**src/rtl/pipelined_adder.sv**
```systemverilog
// pipelined_adder: WIDTH-bit add/sub split into STAGES slices, one slice per stage.
// Ports: clk, rst_n, in_valid/in_ready/a/b/c_in/sub in; out_valid/out_ready/sum/c_out/overflow out.
module pipelined_adder #(
  parameter int WIDTH  = 32,
  parameter int STAGES = 4
) (
  input  logic             clk,
  input  logic             rst_n,
  input  logic             in_valid,
  output logic             in_ready,
  input  logic [WIDTH-1:0] a,
  input  logic [WIDTH-1:0] b,
  input  logic             c_in,
  input  logic             sub,
  output logic             out_valid,
  input  logic             out_ready,
  output logic [WIDTH-1:0] sum,
  output logic             c_out,
  output logic             overflow
);

  localparam int S = WIDTH / STAGES;

  if (STAGES < 1 || STAGES > WIDTH || (WIDTH % STAGES) != 0) begin : g_bad_cfg
    $error("pipelined_adder: WIDTH must be a multiple of STAGES");
  end

  logic             adv;
  logic [WIDTH-1:0] b_eff;
  logic             cin_eff;

  // Single global enable: the whole pipe moves or the whole pipe holds.
  assign adv      = ~out_valid | out_ready;
  assign in_ready = adv;

  // Subtract is A + ~B + 1; the caller's carry-in is dropped.
  assign b_eff   = sub ? ~b : b;
  assign cin_eff = sub | c_in;

  for (genvar k = 0; k < STAGES; k++) begin : g_st
    localparam int SW = (k + 1) * S;

    logic [S-1:0]  op_a;
    logic [S-1:0]  op_b;
    logic          c_i;
    logic [S:0]    r;
    logic [SW-1:0] s_d;
    logic [SW-1:0] s_q;
    logic          c_q;
    logic          v_d;
    logic          v_q;

    if (k == 0) begin : g_head
      assign op_a = a[S-1:0];
      assign op_b = b_eff[S-1:0];
      assign c_i  = cin_eff;
      assign v_d  = in_valid & adv;
      assign s_d  = r[S-1:0];
    end else begin : g_tail
      assign op_a = g_st[k-1].g_skew.a_q[S-1:0];
      assign op_b = g_st[k-1].g_skew.b_q[S-1:0];
      assign c_i  = g_st[k-1].c_q;
      assign v_d  = g_st[k-1].v_q;
      // New slice lands on top of the already-resolved low slices.
      assign s_d  = {r[S-1:0], g_st[k-1].s_q};
    end

    assign r = {1'b0, op_a} + {1'b0, op_b} + {{S{1'b0}}, c_i};

    always_ff @(posedge clk or negedge rst_n) begin
      if (!rst_n) begin
        s_q <= '0;
        c_q <= 1'b0;
        v_q <= 1'b0;
      end else if (adv) begin
        s_q <= s_d;
        c_q <= r[S];
        v_q <= v_d;
      end
    end

    // Operand slices not yet consumed, kept right-aligned so the
    // next stage always takes the low S bits.
    if (k < STAGES - 1) begin : g_skew
      localparam int AW = WIDTH - SW;

      logic [AW-1:0] a_d;
      logic [AW-1:0] b_d;
      logic [AW-1:0] a_q;
      logic [AW-1:0] b_q;

      if (k == 0) begin : g_src
        assign a_d = a[WIDTH-1:S];
        assign b_d = b_eff[WIDTH-1:S];
      end else begin : g_src
        assign a_d = g_st[k-1].g_skew.a_q[AW+S-1:S];
        assign b_d = g_st[k-1].g_skew.b_q[AW+S-1:S];
      end

      always_ff @(posedge clk or negedge rst_n) begin
        if (!rst_n) begin
          a_q <= '0;
          b_q <= '0;
        end else if (adv) begin
          a_q <= a_d;
          b_q <= b_d;
        end
      end
    end

    if (k == STAGES - 1) begin : g_ovf
      logic ov_d;
      logic ov_q;

      // Carry into the MSB recovered from the MSB sum bit.
      assign ov_d = (op_a[S-1] ^ op_b[S-1] ^ r[S-1]) ^ r[S];

      always_ff @(posedge clk or negedge rst_n) begin
        if (!rst_n) begin
          ov_q <= 1'b0;
        end else if (adv) begin
          ov_q <= ov_d;
        end
      end
    end
  end

  assign sum       = g_st[STAGES-1].s_q;
  assign c_out     = g_st[STAGES-1].c_q;
  assign out_valid = g_st[STAGES-1].v_q;
  assign overflow  = g_st[STAGES-1].g_ovf.ov_q;

endmodule

```
**config.mk**
```make
export PLATFORM = asap7
export DESIGN_NAME = pipelined_adder
export DESIGN_NICKNAME = d
export VERILOG_FILES = /design/src/rtl/pipelined_adder.sv
export SDC_FILE = /design/constraint.sdc
export NUM_CORES = 1
export LEC_CHECK = 0
export BUFFER_PORTS_ARGS = -buffer_cell BUFx2_ASAP7_75t_R
export CORE_MARGIN = 3
export CORE_UTILIZATION = 45
export CORNER = TC
export DETAILED_ROUTE_END_ITERATION = 12
export GPL_ROUTABILITY_DRIVEN = 1
export PLACE_DENSITY = 0.65
export SLEW_MARGIN = 25
export SYNTH_ARGS = -nofsm -noshare
export SYNTH_HDL_FRONTEND = slang
export SYNTH_SLANG_ARGS = --single-unit
export TNS_END_PERCENT = 30
```
**constraint.sdc**
```tcl
# times in ps, capacitances in fF
create_clock -name clk -period 950 [get_ports clk]
set_input_delay 142.5 -clock clk [delete_from_list [all_inputs] [get_ports clk]]
set_output_delay 142.5 -clock clk [all_outputs]
set_load 3 [all_outputs]
```
; ---- Word-level counts from Yosys, hierarchy flattened
; Index checks and enable logic that the tools add are counted.
[word_totals]
register_bits = 185
output_inout_bits = 36
word_cells = 36
[classes]
n_addsub = 8
muxes = 1
n_bitwise = 8
[op_table]
columns = op, count
row1 = $add A8 B8 Y9, 4
row2 = $add A9 B1 Y9, 4
row3 = $mux W32, 1
row4 = $not A32 Y32, 1
row5 = $xor A1 B1 Y1, 3
row6 = $or A1 B1 Y1, 2
row7 = $and A1 B1 Y1, 1
row8 = $not A1 Y1, 1

; ---- Longest topological paths before layout
; Gate-level depths: netlist (run 1).
[logic_depth]
depth_word = 4
mapped_depth = 13

; ---- Worst setup path before layout (run 1)
; Ideal clock, no wire load.
[synth_timing]
path_kind = in2reg
startpoint = input port sub
endpoint = register g_st[0].s_q[6]
setup_time_ps = 8.7
arrival_time_ps = 542.5
path_slack_ps = 398.8
cell_stages = 13
path_buffers = 4
path_cell_list = BUFx6f > BUFx6f > BUFx3 > BUFx3 > XNOR2x2 > FAx1 > FAx1 > INVx1 > OR3x1 > OA211x2 > AO221x2 > AND5x1 > OR3x2
[synth_via]
elab_chain_cells = 3
elab_cells_between_ends = 4
cone_classes = 2 x add/sub / 1 x mux / 1 x bitwise
[synth_lines]
columns = item, line
row1 = "start, declared", 14  ; input logic sub,
row2 = $mux W32, 37  ; assign b_eff = sub ? ~b : b;
row3 = $add A8 B8 Y9, 68  ; assign r = {1'b0, op_a} + {1'b0, op_b} + {{S{1'b0}}, c_i};
row4 = $add A9 B1 Y9 (*), 68
row5 = "end signal, assigned", 72  ; s_q <= '0;
row6 = "end signal, assigned", 76  ; s_q <= s_d;
row7 = "end, declared", 48  ; logic [SW-1:0] s_q;
; Mark *: on every way between the ends. The rest lies on a longest branch, timed or not.
; A chain may end at the register's enable or synchronous reset.

; ---- Worst setup path after layout (run 1)
; Same ends and word-level chain as after synthesis.

==> metrics.yaml, run 1 <==
slew_headroom_pct: 28.53
hpwlAfterDp_mm: 1.747
critical_path_required_ps: 1012
hold_buffers: 0
finalMaxSlewViolations: 0
yosys.area.top_type_share_pct: 50.80
grtUsageTotal_pct: 5.433
cts_buffer_depth: 2
mostFrequentLayoutCells: "185 x DFFASRHQNx1, 185 x TIEHIx1, 105 x BUFx2, 89 x AND2x2"
hold_violations: 0
clockRootBuffer: "BUFx4"
synth_warnings: 1
timing.rr.end: "g_st[0].g_skew.a_q[18]"
synth_area_leaders: "DFFASRHQNx1 51%, AOI21x1 6.2%, AND2x2 5.6%"
fin_ws_ps: 441.6
die_h_um: 23.51
crit_end: "g_st[0].s_q[6]"
grtUsagem2_pct: 13.33
cp-startpoint: "sub"
powerDensity_nw_per_um2: 7024
clk_latency_ps: 87
vias: 8042
num_io_pins: 106
dieArea_um2: 552.9
grt_overflow_total: 0
netlist_instances: 856
die_w_um: 23.51
drt_iter0_markers: 172
syn_area_um2: 138.0
use_m3_pct: 8.641
worst_pin_slew_ps: 228.7
dr_wl_m4_um: 222
yosys.area.top_type: "DFFASRHQNx1"
antenna_left: 0
wl_per_cell_um: 1.957
drc_errors: 0
drive_gt1_share_pct: 35.76
clock.fmax_ghz: 1.967
power_leakage_nw: 103.0
yosysSeqAreaShare_pct: 50.80
reg2reg_slack_ps: 517
first_pass_iters: 4
tns_ps: 0
ys_types: 40
async_reset_ff_share_pct: 100.0
reg2reg_from: "out_valid"
cts_tree: "built"
cts.sinks: 185
crit_fanout: 45
whs_ps: 49.80
ys.flop_type: "DFFASRHQNx1"
hold_class: "flip-flop to flip-flop"
min_period_ps: 508.4
worstPathArrival_ps: 571
cts_made_buffers: 17
start_util_pct: 46.53
grt_setup_unrepaired: "false"
dp.cells: 1228
fin_cells: 1267
worst-setup-path-type: "input port to flip-flop"
utilization_pct: 54.73
status: "finished clean"
core-area_um2: 296.7
end_kind: "flip-flop"
avgSynthCellArea_um2: 0.1613
io_buffers: 105
finalClockSkew_ps: 6.090
fin_crit_sh_pct: 53.52
gp_congestion: 0.5302
synth-seq-cells: 185
postCtsSetupBuffers: 0
nets: 1209
grt_pass1_wl_mm: 3.919
grt_pass1_vias: 7207
clkTransAtPathRegs_ps: 18
wl_mm: 2.479
start_kind: "input port"
grt_util_m4_pct: 2.603
wl_m2_mm: 1.099
cap_violations: 0
grt_max_degree: 115
setup_viol: 0
cts_resized: 0
place_ws_ps: 357.2
wl_m3_mm: 1.004
ir_worst_vdd_v: 0.002266
diodes: 0
rows: 63
grt.busiest_layer: "M2"
htreeDepth: 4
area_growth_pct: 17.62
ff2ff_path_depth: 8
viasPerCell: 6.347
routing by layer:
metal,part of all wire (%),up-vias
M1,-,3114
M2,44,4572
M7,0,-
M5,6.2,0
M6,0,0
M4,9.0,82
M3,41,274
cells in the mapped netlist, types with 5 or more instances:
cell / number
DFFASRHQNx1: 185
AND2x2: 89
AO21x1: 73
AOI21x1: 73
INVx1: 64
NOR2x1: 61
NAND2x1: 50
OA21x2: 50
XOR2x2: 41
BUFx2: 39
XNOR2x2: 31
MAJx2: 24
FAx1: 11
OR2x2: 7
OAI21x1: 6
AO221x1: 5
BUFx3: 5
worst min-delay path by stage:
| stage | start | end | slack [ps] | cells after the start |
|---|---|---|---|---|
| CTS | g_st[1].g_skew.a_q[9] | g_st[2].g_skew.a_q[1] | 52 | 1 |
| global route | g_st[1].g_skew.a_q[9] | g_st[2].g_skew.a_q[1] | 53 | 1 |
| finish | g_st[1].g_skew.a_q[9] | g_st[2].g_skew.a_q[1] | 50 | 1 |
| detailed placement | g_st[2].v_q | out_valid | 55 | 1 |
| floorplan | g_st[2].v_q | out_valid | 53 | 1 |
| global placement | g_st[2].v_q | out_valid | 55 | 1 |
where the power goes:
part	leakage, nW	internal, mW	switching (mW)
combinational	61.9	0.273	0.224
clock	7.43	0.0965	0.0883
sequential	33.6	0.376	0.0822
cell families (layout without fill, tap and decap cells):
| group | count (synthesis) | count (layout) | synth area share, % |
|---|---|---|---|
| AOI/OAI and AO/OA | 230 | 230 | 18.07 |
| and+or+nand+nor | 220 | 220 | 14.02 |
| DFF | 185 | 185 | 50.80 |
| buffers and inverters | 113 | 214 | 4.806 |
| xor gates and xnor gates | 72 | 72 | 8.365 |
| adders and majority gates | 35 | 35 | 3.908 |
| other | 1 | 185 | 0.03169 |
cell type report:
class	count	area, µm²
tie cells	185	8.092
well taps	126	3.674
fillers	1586	134.3
inverters	66	3.003
repair buffers	116	10.82
clock buffers	22	4.199
clock inverters	10	1.210
multi-input cells	557	61.24
flip-flops and latches	185	70.13
critical path, stage by stage:
cell and delay, ps:
BUFx2 92, XNOR2x2 64, FAx1 44, FAx1 50, INVx1 23, OA21x2 26, OA21x2 24, AO32x1 33
AND5x1 43, OR3x2 17
through the flow:
step / area (µm²) / total power, mW
after floorplan: 146.1 / 0.8827
after global placement: 154.3 / 0.9540
after detailed placement: 154.3 / 0.9586
after CTS: 159.7 / 1.142
after global routing: 162.4 / 1.186
final: 162.4 / 1.140
sequential cells by signal, summed over array words and instances (netlist names):
register and flops:
c_out 1, g_st.c_q 3, g_st.g_skew.a_q 48, g_st.g_skew.b_q 48, g_st.s_q 48, g_st.v_q 3
out_valid 1, overflow 1, sum 32
Note: power is estimated with default switching activity, not from simulation.
==> run 2: changes to the inputs <==
Settings changed: PLACE_DENSITY 0.65 to 0.68.
Clock period 950 ps to 430 ps, I/O delays scaled along.
==> run 2 against run 1 <==
Against the previous run: combinational power up 120%; clock skew up 1.4 ps; register-to-register slack worse by 500 ps; clock-buffer cell count down 2; critical endpoint is now overflow; largest cell class unchanged.
==> metrics.yaml, run 2 (synthesis results as in run 1) <==
status: "finished clean"
worst_pin_slew_ps: 186.3
cts_tree: "built"
tns_ps: 0
wl_mm: 2.438
slew_headroom_pct: 41.79
hold_buffers: 25
drc_errors: 0
cts_made_buffers: 17
min_period_ps: 415.2
mostFrequentLayoutCells: "185 x DFFASRHQNx1, 185 x TIEHIx1, 133 x BUFx2, 89 x AND2x2"
cts_resized: 0
cap_violations: 0
cts_buffer_depth: 2
start_util_pct: 46.53
gp_congestion: 0.5314
dp.cells: 1234
drive_gt1_share_pct: 37.14
grt_setup_unrepaired: "false"
dr_wl_m4_um: 203
postCtsSetupBuffers: 0
hpwlAfterDp_mm: 1.785
fin_cells: 1292
vias: 8182
critical_path_required_ps: 498
powerDensity_nw_per_um2: 15260
clk_latency_ps: 87
fin_crit_sh_pct: 96.56
grt_overflow_total: 0
wl_m2_mm: 1.037
grtUsageTotal_pct: 5.387
hold_class: "input port to flip-flop"
clockRootBuffer: "BUFx4"
clock.fmax_ghz: 2.408
worstPathArrival_ps: 483
clkTransAtPathRegs_ps: 17
end_kind: "flip-flop"
area_growth_pct: 17.79
die_h_um: 23.51
utilization_pct: 54.80
dieArea_um2: 552.9
largest_registers: "g_st.g_skew.a_q x48, g_st.g_skew.b_q x48, g_st.s_q x48"
wl_m3_mm: 1.062
drt_iter0_markers: 185
grt_pass1_wl_mm: 3.930
htreeDepth: 4
setup_viol: 0
viasPerCell: 6.333
finalClockSkew_ps: 7.440
num_io_pins: 106
diodes: 0
grt_pass1_vias: 7499
power_leakage_nw: 101.1
start_kind: "flip-flop"
die_w_um: 23.51
nets: 1235
whs_ps: 5.999
wl_per_cell_um: 1.887
worst-setup-path-type: "flip-flop to flip-flop"
antenna_left: 0
io_buffers: 105
crit_fanout: 2
grt_max_degree: 107
hold_violations: 0
rows: 63
power.total_mw: 2.482
finalMaxSlewViolations: 0
core-area_um2: 296.7
first_pass_iters: 4
cts.sinks: 185
ir_worst_vdd_v: 0.005028
==> run 2: metrics by stage <==
step,setup slack [ps],cell area [µm²]
floorplan,-11.20,146.7
global placement,21.56,155.2
detailed placement,16.84,155.2
CTS,11.54,162.5
global route,2.909,162.6
finish,14.80,162.6
==> run 2: final cells by class <==
| class | count | area, µm² |
|---|---|---|
| clock inverters | 11 | 1.706 |
| fillers | 1586 | 134.1 |
| multi-input cells | 557 | 61.24 |
| tie cells | 185 | 8.092 |
| inverters | 66 | 3.003 |
| flip-flops and latches | 185 | 70.13 |
| repair buffers | 142 | 11.07 |
| well taps | 126 | 3.674 |
| clock buffers | 20 | 3.689 |
==> run 2: critical path, cell delays in order (launching register included) <==
cell and delay, ps:
DFFASRHQNx1 56, INVx1 22, FAx1 35, MAJx2 37, MAJx2 29, INVx1 13, FAx1 26, MAJx2 36
MAJx2 31, MAJx2 30, MAJx2 31, XOR2x2 34, AO21x2 19
==> run 2: path summary, 6_finish.rpt <==
kind,slack [ps],cells past startpoint,endpoint,start
worst max-delay path,15,12,overflow,g_st[2].g_skew.a_q[0]
worst min-delay path,6,3,g_st[0].s_q[2],out_ready
worst max register to register,15,12,overflow,g_st[2].g_skew.a_q[0]
worst min register to register,48,1,g_st[2].g_skew.b_q[7],g_st[1].g_skew.b_q[15]
max in group asynchronous,286,4,g_st[2].g_skew.b_q[6],rst_n
min in group asynchronous,13,3,g_st[0].g_skew.a_q[11],rst_n
==> run 2: layer usage <==
layer,global-route usage (%),share of wire [%]
M7,0,0
M6,0,0
M5,2.262,5.5
M4,2.257,8.3
M3,9.213,44
M2,12.94,43
==> run 2: power by group <==
group / switching [mW] / internal (mW) / total (mW) / leakage (nW)
Sequential: 0.179 / 0.832 / 1.01 / 33.6
Combinational: 0.494 / 0.592 / 1.09 / 60.7
Clock: 0.195 / 0.189 / 0.384 / 6.73
Total: 0.868 / 1.61 / 2.48 / 101
==> run 3: changes to the inputs <==
Settings changed: BUFFER_PORTS_ARGS -buffer_cell BUFx2_ASAP7_75t_R to -buffer_cell BUFx3_ASAP7_75t_R, PLACE_DENSITY 0.68 to 0.65.
Clock period 430 ps to 520 ps, I/O delays scaled along.
==> run 3 against run 2 <==
Against the previous run: sequential power down 17%; utilization rose by 0.054 points; via count fell by 1.3%; non-clock buffer count down 24; critical path type unchanged; critical endpoint unchanged; largest cell class unchanged.
==> metrics.yaml, run 3 (synthesis results as in run 1) <==
reg2reg_from: "g_st[2].g_skew.a_q[0]"
finalClockSkew_ps: 6.821
timing.rr.end: "overflow"
hold_buffers: 0
worstPathArrival_ps: 488
cap_violations: 0
powerDensity_nw_per_um2: 12850
mostFrequentLayoutCells: "185 x DFFASRHQNx1, 185 x TIEHIx1, 110 x BUFx3, 89 x AND2x2"
worst-setup-path-type: "flip-flop to flip-flop"
status: "finished clean"
htreeDepth: 4
nets: 1211
die_h_um: 23.51
cts_tree: "built"
hpwlAfterDp_mm: 1.797
largest_registers: "g_st.g_skew.a_q x48, g_st.g_skew.b_q x48, g_st.s_q x48"
cts_buffer_depth: 2
start_kind: "flip-flop"
tns_ps: 0
grt_pass1_wl_mm: 3.988
wl_m2_mm: 1.097
wl_mm: 2.505
clock.fmax_ghz: 2.373
num-fill-cells: 1603
grt_setup_unrepaired: "false"
area_growth_pct: 17.90
power_leakage_nw: 104.9
start_util_pct: 46.53
end_kind: "flip-flop"
viasPerCell: 6.361
io_buffers: 105
diodes: 0
place_ws_ps: 75.08
clkTransAtPathRegs_ps: 17
first_pass_iters: 4
grtUsageTotal_pct: 5.518
reg2reg_slack_ps: 99
grt_max_degree: 125
grt_pass1_vias: 7431
rows: 63
ir_worst_vdd_v: 0.004889
dieArea_um2: 552.9
dr_wl_m4_um: 234
drive_gt1_share_pct: 35.87
hold_violations: 0
die_w_um: 23.51
cts_made_buffers: 17
gp_congestion: 0.5190
min_period_ps: 421.4
core-area_um2: 296.7
antenna_left: 0
slew_headroom_pct: 34.25
wl_m3_mm: 1.028
setup_viol: 0
clockRootBuffer: "BUFx4"
ff2ff_path_depth: 12
wl_per_cell_um: 1.974
finalMaxSlewViolations: 0
clk_latency_ps: 87
crit_fanout: 2
vias: 8072
worst_pin_slew_ps: 210.4
hold_class: "input port to async pin"
critical_path_required_ps: 587
cts_resized: 0
num_io_pins: 106
fin_ws_ps: 98.56
cts.sinks: 185
drc_errors: 0
grt_overflow_total: 0
postCtsSetupBuffers: 0
fin_crit_sh_pct: 81.05
drt_iter0_markers: 240
utilization_pct: 54.86
[run 3: report_power, final]
group / switching [mW] / total, mW / leakage [nW] / internal [mW]
clock network: 0.163 / 0.324 / 6.96 / 0.162
logic: 0.416 / 0.929 / 64.4 / 0.513
registers: 0.149 / 0.837 / 33.6 / 0.688
total: 0.728 / 2.09 / 105 / 1.36
[run 3: critical path, stage by stage (launching register included)]
cell,delay (ps)
DFFASRHQNx1,56
INVx1,20
FAx1,36
MAJx2,38
MAJx2,29
INVx1,14
FAx1,28
MAJx2,36
MAJx2,31
MAJx2,30
MAJx2,31
XOR2x2,34
AO21x2,20
[run 3: final cells by class]
type | count | area (µm²) | area share [%]
clock inverters | 12 | 1.137 | 0.6987
flip-flops and latches | 185 | 70.13 | 43.09
well taps | 126 | 3.674 | 2.257
inverters | 66 | 3.003 | 1.845
multi-input cells | 557 | 61.24 | 37.62
repair buffers | 118 | 11.69 | 7.184
clock buffers | 20 | 3.791 | 2.329
tie cells | 185 | 8.092 | 4.972
[run 3: per-stage QoR]
step,instances,area [µm²],hold slack [ps],power (mW)
after floorplan,1040,146.1,53.22,1.613
after global placement,1234,156.5,55.67,1.768
after detailed placement,1234,156.5,55.66,1.778
after CTS,1266,161.4,5.657,2.099
after global routing,1269,162.8,1.328,2.177
final,1269,162.8,6.202,2.091
[run 3: layer usage]
| metal | vias to the layer above | track usage (%) | share of wire (%) |
|---|---|---|---|
| M2 | 4577 | 13.60 | 44 |
| M7 | - | 0 | 0 |
| M4 | 78 | 2.485 | 9.3 |
| M5 | 0 | 2.404 | 5.8 |
| M6 | 0 | 0 | 0 |
| M3 | 300 | 8.943 | 41 |
| M1 | 3117 | - | - |
[run 3: worst max path at each step]
stage | slack (ps) | cells after the start | endpoint | startpoint
3_5_place_dp | 75 | 10 | g_st[0].c_q | sub
4_1_cts | 95 | 12 | overflow | g_st[2].g_skew.a_q[0]
3_3_place_gp | 79 | 10 | g_st[0].s_q[6] | sub
5_1_grt | 84 | 12 | overflow | g_st[2].g_skew.a_q[0]
2_1_floorplan | 33 | 13 | g_st[0].s_q[6] | sub
6_report | 99 | 12 | overflow | g_st[2].g_skew.a_q[0]
